## src/rtl/priority_event_fifo.sv

```systemverilog
// Change detector for the priority encoder's code: each new code is timestamped
// with a free-running counter and queued in a show-ahead FIFO for the host to drain.
module priority_event_fifo #(
    parameter int DEPTH = 4,
    parameter int TS_W  = 8
) (
    input  logic                     clk,
    input  logic                     rst,
    input  logic [7:0]               code_in,
    input  logic                     sample_en,
    input  logic                     rd_pop,
    output logic                     rd_valid,
    output logic [TS_W+7:0]          rd_data,
    output logic [$clog2(DEPTH):0]   count,
    output logic                     overflow,
    input  logic                     clr_ovf
);

    localparam int PTR_W  = $clog2(DEPTH);
    localparam int CNT_W  = PTR_W + 1;
    localparam int DATA_W = TS_W + 8;
    localparam logic [7:0] IDLE_CODE = 8'hF0;

    logic [7:0]        prev_code_reg;
    logic [TS_W-1:0]   ts_reg;
    logic [DATA_W-1:0] mem [DEPTH];
    logic [PTR_W-1:0]  wr_ptr_reg;
    logic [PTR_W-1:0]  rd_ptr_reg;
    logic [CNT_W-1:0]  count_reg;
    logic [CNT_W-1:0]  count_next;
    logic              overflow_reg;

    logic change;
    logic pop_ok;
    logic full;
    logic wr_ok;
    logic drop;

    assign change = sample_en && (code_in != prev_code_reg);
    assign pop_ok = rd_pop && rd_valid;
    assign full   = (count_reg == CNT_W'(DEPTH));
    // A full FIFO still accepts a push when the head leaves on the same edge.
    assign wr_ok  = change && (!full || pop_ok);
    assign drop   = change && full && !pop_ok;

    always_comb begin
        count_next = count_reg;
        case ({wr_ok, pop_ok})
            2'b10:   count_next = count_reg + CNT_W'(1);
            2'b01:   count_next = count_reg - CNT_W'(1);
            default: count_next = count_reg;
        endcase
    end

    always_ff @(posedge clk or posedge rst) begin
        if (rst) begin
            prev_code_reg <= IDLE_CODE;
            ts_reg        <= '0;
            wr_ptr_reg    <= '0;
            rd_ptr_reg    <= '0;
            count_reg     <= '0;
            overflow_reg  <= 1'b0;
        end else begin
            ts_reg    <= ts_reg + TS_W'(1);
            count_reg <= count_next;
            if (change)
                prev_code_reg <= code_in;
            if (wr_ok)
                wr_ptr_reg <= wr_ptr_reg + PTR_W'(1);
            if (pop_ok)
                rd_ptr_reg <= rd_ptr_reg + PTR_W'(1);
            // A drop on the same edge as a clear leaves the flag set.
            if (drop)
                overflow_reg <= 1'b1;
            else if (clr_ovf)
                overflow_reg <= 1'b0;
        end
    end

    // Storage needs no reset: emptiness is tracked by count_reg alone.
    always_ff @(posedge clk) begin
        if (wr_ok)
            mem[wr_ptr_reg] <= {ts_reg, code_in};
    end

    assign rd_valid = (count_reg != '0);
    assign rd_data  = rd_valid ? mem[rd_ptr_reg] : '0;
    assign count    = count_reg;
    assign overflow = overflow_reg;

endmodule

```

## config.mk

```make
export PLATFORM = asap7
export DESIGN_NAME = priority_event_fifo
export DESIGN_NICKNAME = d
export VERILOG_FILES = /design/src/rtl/priority_event_fifo.sv
export SDC_FILE = /design/constraint.sdc
export NUM_CORES = 1
export LEC_CHECK = 0
export ABC_AREA = 1
export BUFFER_PORTS_ARGS = -buffer_cell BUFx2_ASAP7_75t_R
export CORE_MARGIN = 2
export CORE_UTILIZATION = 28
export CORNER = WC
export CTS_BUF_LIST = BUFx4_ASAP7_75t_R
export CTS_CLUSTER_DIAMETER = 50
export CTS_CLUSTER_SIZE = 16
export DETAILED_ROUTE_END_ITERATION = 7
export PLACE_DENSITY = 0.5
export SYNTH_ARGS = -nofsm -noshare
export SYNTH_HDL_FRONTEND = slang
export SYNTH_SLANG_ARGS = --single-unit
```

## constraint.sdc

```tcl
# times in ps, capacitances in fF
create_clock -name clk -period 1000 [get_ports clk]
set_input_delay 50 -clock clk [delete_from_list [all_inputs] [get_ports clk]]
set_output_delay 50 -clock clk [all_outputs]
set_load 2 [all_outputs]
```

# ---- Word-level counts from Yosys, hierarchy flattened
# Memories as Yosys holds them, arrays and structs flattened.
# Cells that the tools add are included.
dict set report totals {
  ff_bits 24
  latchBits 0
  ramBits 64
  romBits 0
  inputBits 13
  output_inout_bits 21
  wordCells 33
  memories 1
}
# name words width read_ports rd_ports_with_merged_regs wr line_no
set mem_list {}
lappend mem_list {mem 4 16 1 0 1 26} ;# logic [DATA_W-1:0] mem [DEPTH];
dict set report op_classes {
  n_addsub 5
  multipliers 0
  div 0
  n_lt_le_gt_ge 0
  eq_ne 4
  shift 0
  n_mux 6
  bitwise_logic 0
  n_reduce_logical 11
}
# op count
set ops {}
lappend ops {{$mux W16} 1}
lappend ops {{$add A8 B1 Y8 const B} 1}
lappend ops {{$ne A8 B8 Y1} 1}
lappend ops {{$pmux W3 S2} 1}
lappend ops {{$logic_and A1 B1 Y1} 5}
lappend ops {{$add A2 B1 Y2 const B} 2}
lappend ops {{$mux W1} 4}
lappend ops {{$reduce_bool A2 Y1} 2}
lappend ops {{$add A3 B1 Y3 const B} 1}
lappend ops {{$eq A3 B3 Y1 const B} 1}
lappend ops {{$reduce_bool A3 Y1} 1}
lappend ops {{$sub A3 B1 Y3 const B} 1}
lappend ops {{$eq A2 B1 Y1 const B} 1}
lappend ops {{$eq A2 B2 Y1 const B} 1}
lappend ops {{$logic_not A1 Y1} 2}
lappend ops {{$logic_or A1 B1 Y1} 1}

# ---- Longest topological paths before layout
# Gate-level depths: netlist of run 1.
dict set report logic_depth {
  word_depth 6
  ltp_mapped 10
  ltp_nobuf 9
}

# ---- Worst setup path before layout of run 1
# Ideal clock, no wire load.
dict set report synth_path {
  kind {reg-to-reg}
  start {register prev_code_reg[4]}
  end {register count_reg[0], in the netlist count[0]}
  setup_ps 34.5
  t_arrival_ps 379.2
  t_required_ps 965.5
  slack_ps 586.3
  stages_incl_launch_ff 10
  n_path_buf 1
  synth_period_minus_slack_ps 413.7
  cell_sequence {DFFASRHQNx1 XOR2x2 NAND2x1 NOR2x1 AOI21x1 BUFx6f NOR2x1 INVx1 NAND2x1 XOR2x2}
}
dict set report synth_via {
  elab_chain_len 5
  elab_cells_between_ends 7
  cone_classes {eq/ne (3); mux (1); reduce/logical (3)}
}
# element line_no
set synth_rtl {}
lappend synth_rtl {{from (decl)} 24} ;# logic [7:0] prev_code_reg;
lappend synth_rtl {{from (signal assigned)} 67} ;# prev_code_reg <= code_in;
lappend synth_rtl {{$ne A8 B8 Y1 *} 39} ;# assign change = sample_en && (code_in != prev_code_reg);
lappend synth_rtl {{$logic_and A1 B1 Y1 *} 39}
lappend synth_rtl {{$logic_and A1 B1 Y1 *} 43} ;# assign wr_ok = change && (!full || pop_ok);
lappend synth_rtl {{$eq A2 B1 Y1 or $eq A2 B2 Y1 (tied branches)} 48} ;# case ({wr_ok, pop_ok})
lappend synth_rtl {{$pmux W3 S2 or $reduce_bool A2 Y1 (tied branches)} n/a}
lappend synth_rtl {{to (signal assigned)} 65} ;# count_reg <= count_next;
lappend synth_rtl {{to (decl)} 29} ;# logic [CNT_W-1:0] count_reg;
# Every way passes the cells marked *; elsewhere a longest branch is shown, timed or not.
# A chain may end at the register's enable or synchronous reset.

# ---- Worst setup path after layout of run 1
dict set report layout_path {
  start {register prev_code_reg[7]}
  end {memory mem[0][1] in the netlist's numbering}
}
dict set report layout_via {
  elab_chain_len 5
}
# element line_no
set layout_rtl {}
lappend layout_rtl {{$ne A8 B8 Y1} 39}
lappend layout_rtl {{$logic_and A1 B1 Y1} 39}
lappend layout_rtl {{$logic_and A1 B1 Y1} 43}
lappend layout_rtl {{$mux W1} 82} ;# if (wr_ok)
lappend layout_rtl {{$mux W1 (implied by the code)} 83} ;# mem[wr_ptr_reg] <= {ts_reg, code_in};
lappend layout_rtl {{to (decl)} 26}
# Every way passes these cells.

==> results of run 1 <==
power groups by stage:
stage          Combinational (mW)  Clock, mW  Sequential (mW)
2_1_floorplan               0.204          0            0.151
3_3_place_gp                0.230          0            0.152
3_5_place_dp                0.232          0            0.152
4_1_cts                     0.233     0.0433            0.149
5_1_grt                     0.244     0.0458            0.151
6_report                    0.228     0.0419            0.149
cells in the mapped netlist, drive strengths merged:
cell	number	area, sq um
INV	91	3.98
NAND2	83	10.5
AO21	72	6.30
OAI21	67	7.81
DFFHQN	64	18.7
BUF	36	4.81
DFFASRHQN	24	9.10
XOR2	20	3.21
NOR2	18	1.63
AOI21	17	1.98
XNOR2	7	1.15
AND2	4	0.408
OR3	4	0.350
NAND3	3	0.481
AND3	2	0.175
OAI22	1	0.146
TIEHI	1	0.0437
area by class of cell:
cell class,count,share of cell area (%)
clock buffers,10,1.35
multi-input cells,298,45.1
clock inverters,6,0.443
repair buffers,53,5.26
flip-flops and latches,88,36.7
tie cells,24,1.39
inverters,91,5.28
well taps,116,4.47
what timing repair did:
item	CTS	global route
setup endpoints to repair	0	0
hold buffers	11	0
endpoints found under the hold margin	9	0
setup buffers	0	0
metrics by stage:
stage / std cells / utilization (%)
CTS: 686 / 30.6
detailed placement: 659 / 29.7
global route: 686 / 30.6
finish: 686 / 30.6
global placement: 659 / 29.7
floorplan: 537 / -
final timing paths:
| kind | end | slack, ps |
|---|---|---|
| setup / recovery | mem[0][1] | 469 |
| hold / removal | prev_code_reg[6] | 14 |
| setup reg to reg | mem[0][1] | 469 |
| hold reg to reg | mem[1][0] | 102 |
| max in group asynchronous | prev_code_reg[7] | 887 |
| min in group asynchronous | ts_reg[3] | 16 |
layer usage:
metal | vias up | part of all wire (%) | GRT usage [%]
M5 | 0 | 4.1 | 1.77
M1 | 1658 | - | -
M3 | 102 | 51 | 8.09
M4 | 43 | 4.7 | 0.802
M7 | - | 0 | 0
M2 | 2279 | 40 | 8.18
M6 | 0 | 0 | 0
logic make-up (layout without fill, tap and decap cells):
kind of cell	Yosys count	after routing	share of synthesized area, %
XOR/XNOR	27	27	6.16
buffers and inverters	127	160	12.4
AO/OA/AOI/OAI	157	157	23.0
other	1	24	0.0618
flip-flops	88	88	39.2
AND/OR/NAND/NOR	114	114	19.2
worst max-delay path: cells and delay by family (launching register included):
kind            cells  cell delay [ps]
buf+inv             1              117
flops               1              109
simple gates        4              123
compound gates      2               68
xor+xnor            1               66
cells in the final DEF, fill, tap and decap left out, drive strengths merged, types with 17 or more instances in the layout:
cell type,n
DFFHQN,64
AOI21,17
BUF,63
TIEHI,24
INV,97
AO21,72
XOR2,20
NAND2,83
DFFASRHQN,24
NOR2,18
OAI21,67
==> reports/results.ini, run 1 <==
[yosys]
synth_warnings = 1
yosysSeqAreaShare_pct = 39.2
yosysUniqueCellTypes = 24
ys_ff_latch = 88
netlist_area_sq_um = 70.8
avgSynthCellArea_sq_um = 0.138
netlist_instances = 514

[sta]
worst_pin_slew_ps = 263
holdWs_ps = 13.9
hold_viol = 0
fin_skew_ps = 6.79
fmax_mhz = 1880
period_share_pct = 53.1
min_period_ps = 531
rsz0062_at_grt = no
max-slew-margin-rel_pct = 17.8
drv_slew = 0
setup_violations = 0
setup_ws_ps = 469
setup_tns_ps = 0

[drt]
m2_length_um = 483
vias = 4082
m4_length_um = 56
viasPerCell = 5.95
drc_errors = 0
drtIter0Drc = 91
wl_m3_um = 613
wl_um = 1200
first_pass_iters = 4
avgRoutedWirePerCell_um = 1.75
ant_nets = 0

[power]
power.internal_uw = 247
p_leak_nw = 756
peakVddDrop_mv = 1.21
seqPwrFrac_pct = 35.5
finalPower_uw = 418
power_frac_clock_pct = 10.0
cellPowerDensity_nw_per_um2 = 5530
switching_share_pct = 40.7
pwr-share-comb_pct = 54.5
p_switching_uw = 170

[min_path]
whs_path_depth = 3
hp-class = input pin to flip-flop
hp-start = code_in[6]

[grt]
grt_pass1_wl_um = 1950
grt_overflow_total = 0
grt_pass1_vias = 4012
gr-usage-all-layers_pct = 3.88
grt_max_degree = 34

[floorplan]
start_util_pct = 28.6
die_area_sq_um = 396
rows = 58
num_io_pins = 34
die_w_um = 19.9
dieHeight_um = 19.9
coreArea_sq_um = 248

[cells_and_area]
seqCellArea_sq_um = 27.8
drive_gt1_share_pct = 27.0
multi_input_area_sq_um = 34.2
areaGrowthSynthToFinish_pct = 6.96
n_fill_cell = 1158
layout.nets = 578
largest_reg_flops = 64
diodes = 0
final_cell_area_sq_um = 75.7

[placed_design]
hpwl_um = 815
routabilityCongestion = 0.530
port_buffers = 33
placement.cell_area_sq_um = 73.5
place_ws_ps = 469

[clock_tree]
cts_tree = built
cts_buffer_depth = 2
cts_sinks = 88
cts_buffers = 9
post_cts_resized = 0
clkLatencyLatePin_ps = 95
clk_pin_slew_ps = 39
h-tree-depth = 3
cts_root_buf = BUFx4

[setup_path]
r2r-start = prev_code_reg[7]
crit_top_cell = OAI21x1
crit_chain = XOR2x2, AND2x4, NAND2x2, OAI21x1, OR3x1, BUFx3, NAND2x1, OAI21x1
crit_fanout = 32
crit_path_end_kind = flip-flop
slowest_stage = BUFx3
worstRegToRegCells = 8
start_kind = flip-flop
cp_data_required_time_ps = 1069
arrival_ps = 600
startpoint = prev_code_reg[7]
cp_slowest_stage_delay_ps = 117
worstSetupPathType = flip-flop to flip-flop

[job]
drv_cap = 0

[run_status]
outcome = completed

Power figures use the tool's default switching activity.
==> run 2: changes to the inputs <==
Settings changed: ABC_AREA 1 to 0, PLACE_DENSITY 0.5 to 0.52.
Clock period 1000 ps to 470 ps, I/O delays scaled along.
==> run 2 against run 1 <==
  * Synthesized cell count is 12% lower
  * First-iteration DRC count is 26% higher
  * Synthesized area decreased by 12%
  * Cell area is 6.6% lower
  * Final cell count fell by 6.7%
  * Worst setup slack worse by 460 ps
  * Register-to-register slack lost 460 ps
  * Core utilization is 2.2 points higher
==> reports/results.ini, run 2 <==
[sta]
max-slew-margin-rel_pct = 25.4  ; +7.6 points
rsz0062_at_grt = no
worst_pin_slew_ps = 239  ; -24.3 ps
drv_slew = 0  ; unchanged
fin_skew_ps = 8.32  ; +1.54 ps
hold_viol = 0  ; unchanged
setup_tns_ps = 0  ; unchanged
setup_violations = 0  ; unchanged
holdWs_ps = 4.06  ; -9.89 ps
min_period_ps = 457  ; -74.1 ps
period_share_pct = 97.1  ; +44 points
fmax_mhz = 2190  ; +16%

[yosys]
avgSynthCellArea_sq_um = 0.137  ; -0.56%
synth_warnings = 1  ; unchanged
synth.area.top_cells = DFFHQNx1, NAND2x1, DFFASRHQNx1
synth.top_cells.by_count = NAND2x1, OA21x2, DFFHQNx1
yosysSeqAreaShare_pct = 44.8  ; +5.5 points
synth.largest_area_cell = DFFHQNx1
netlist_area_sq_um = 62.0  ; -12%
ys.flop_type = DFFHQNx1
netlist_instances = 453  ; -12%
yosysUniqueCellTypes = 28  ; +17%
async_flop_share_pct = 27.3  ; unchanged
synth_most_common_cell = NAND2x1
synth_top_area_share_pct = 30.1  ; +3.7 points
ys_ff_latch = 88  ; unchanged

[clock_tree]
cts_root_buf = BUFx4
cts_sinks = 88  ; unchanged
clkLatencyLatePin_ps = 96  ; about the same
cts_tree = built
cts_buffers = 9  ; unchanged
cts_buffer_depth = 2  ; unchanged
clk_pin_slew_ps = 41  ; +2 ps
h-tree-depth = 3  ; unchanged

[setup_path]
worstSetupPathType = flip-flop to flip-flop
crit_path_end_kind = flip-flop
arrival_ps = 521  ; -79 ps
start_kind = flip-flop
cp_data_required_time_ps = 535  ; -535 ps
r2r_setup_slack_ps = 13  ; -456 ps
startpoint = prev_code_reg[2]
worstRegToRegCells = 5  ; -3
r2r-end = prev_code_reg[4]
crit_fanout = 16  ; -50%
r2r-start = prev_code_reg[2]

[drt]
first_pass_iters = 4  ; unchanged
viasPerCell = 6.32  ; +6.3%
ant_nets = 0  ; unchanged
drc_errors = 0  ; unchanged
avgRoutedWirePerCell_um = 1.90  ; +8.3%
wl_um = 1220  ; +1.1%
drtIter0Drc = 115  ; +26%
vias = 4047  ; -0.86%

[floorplan]
die_area_sq_um = 357  ; -9.9%
start_util_pct = 28.8  ; +0.19 points
num_io_pins = 34  ; unchanged
dieHeight_um = 18.9  ; -5.1%
die_w_um = 18.9  ; -5.1%
rows = 54  ; -6.9%
coreArea_sq_um = 216  ; -13%

[min_path]
hp-start = code_in[2]
whs_path_depth = 3  ; unchanged
hp-class = input pin to flip-flop
hold_path_end = mem[1][2]

[placed_design]
hpwl_um = 794  ; -2.6%
placement.cell_area_sq_um = 67.6  ; -8.1%
port_buffers = 33  ; unchanged
routabilityCongestion = 0.513  ; -3.1%

[cells_and_area]
largest_reg_flops = 64  ; unchanged
areaGrowthSynthToFinish_pct = 14.0
n_fill_cell = 1046  ; -9.7%
drive_gt1_share_pct = 42.5  ; +15 points
final_cell_area_sq_um = 70.7  ; -6.6%
layout_common_cells = NAND2x1, OA21x2, DFFHQNx1
diodes = 0  ; unchanged
layout.nets = 541  ; -6.4%
fin_util_pct = 32.8  ; +2.2 points
mostFrequentLayoutCell = NAND2x1

[grt]
grt_overflow_total = 0  ; unchanged
grt_max_degree = 41  ; +21%
gr-usage-all-layers_pct = 4.17  ; +0.29 points
grt_pass1_vias = 3756  ; -6.4%
grt_pass1_wl_um = 1920  ; -1.5%

[power]
cellPowerDensity_nw_per_um2 = 12300  ; +120%
finalPower_uw = 872  ; +110%
p_leak_nw = 709  ; -6.2%
peakVddDrop_mv = 2.81  ; +130%

[run_status]
outcome = completed

[job]
drv_cap = 0  ; unchanged

-- run 2: cell type report --
type                       count  area (sq um)  area share, %
inverter                      49          2.16           3.05
multi-input combinational    288          29.8           42.1
timing repair buffer          68          5.47           7.73
tap                          108          3.15           4.45
clock inverter                 5         0.335          0.474
tie                           24          1.05           1.48
sequential                    88          27.8           39.3
clock buffer                  10          1.02           1.44
-- run 2: layer usage --
layer / part of all wire (%) / GRT usage (%) / wire length (um)
M2: 42 / 9.19 / 510
M3: 51 / 8.61 / 614
M4: 4.8 / 1.02 / 58
M5: 2.6 / 1.37 / 31
M6: 0 / 0 / 0
M7: 0 / 0 / 0
-- run 2: cells by family after synthesis --
logic type      share of synthesized area (%)
flops                                    44.8
xor+xnor                                 4.58
simple gates                             19.1
other cells                            0.0705
buf+inv                                  7.17
compound gates                           24.4
-- run 2: stage by stage --
stage               cells  worst slack [ps]
finish                640              13.4
global route          640              1.67
CTS                   638              1.48
detailed placement    602              26.0
global placement      602              35.4
floorplan             476              68.1
-- run 2: how the worst max path moves through the flow --
stage | to | slack, ps | cells after the start
2_1_floorplan | mem[0][11] | 68 | 6
3_3_place_gp | prev_code_reg[6] | 35 | 5
3_5_place_dp | prev_code_reg[5] | 26 | 5
4_1_cts | rd_data[1] | 1 | 4
5_1_grt | rd_data[9] | 2 | 5
6_report | prev_code_reg[4] | 13 | 5
-- run 2: worst max-delay path, cell delays in order, from the launching register on --
cell	delay [ps]
DFFASRHQNx1	109
XOR2x1	41
AND4x1	92
AO21x2	70
BUFx3	62
OA21x2	46
-- run 2: repair_timing --
| action | CTS | global route |
|---|---|---|
| endpoints found under the setup margin | 16 | 16 |
| setup buffers | 1 | 0 |
| gates resized for setup | 1 | 5 |
| hold buffers | 20 | 2 |
| hold endpoints to repair | 54 | 3 |
-- run 2: where the power goes --
part	internal, mW	switching [mW]	total [mW]
registers	0.293	0.0540	0.347
clock network	0.0328	0.0578	0.0906
logic	0.245	0.189	0.434
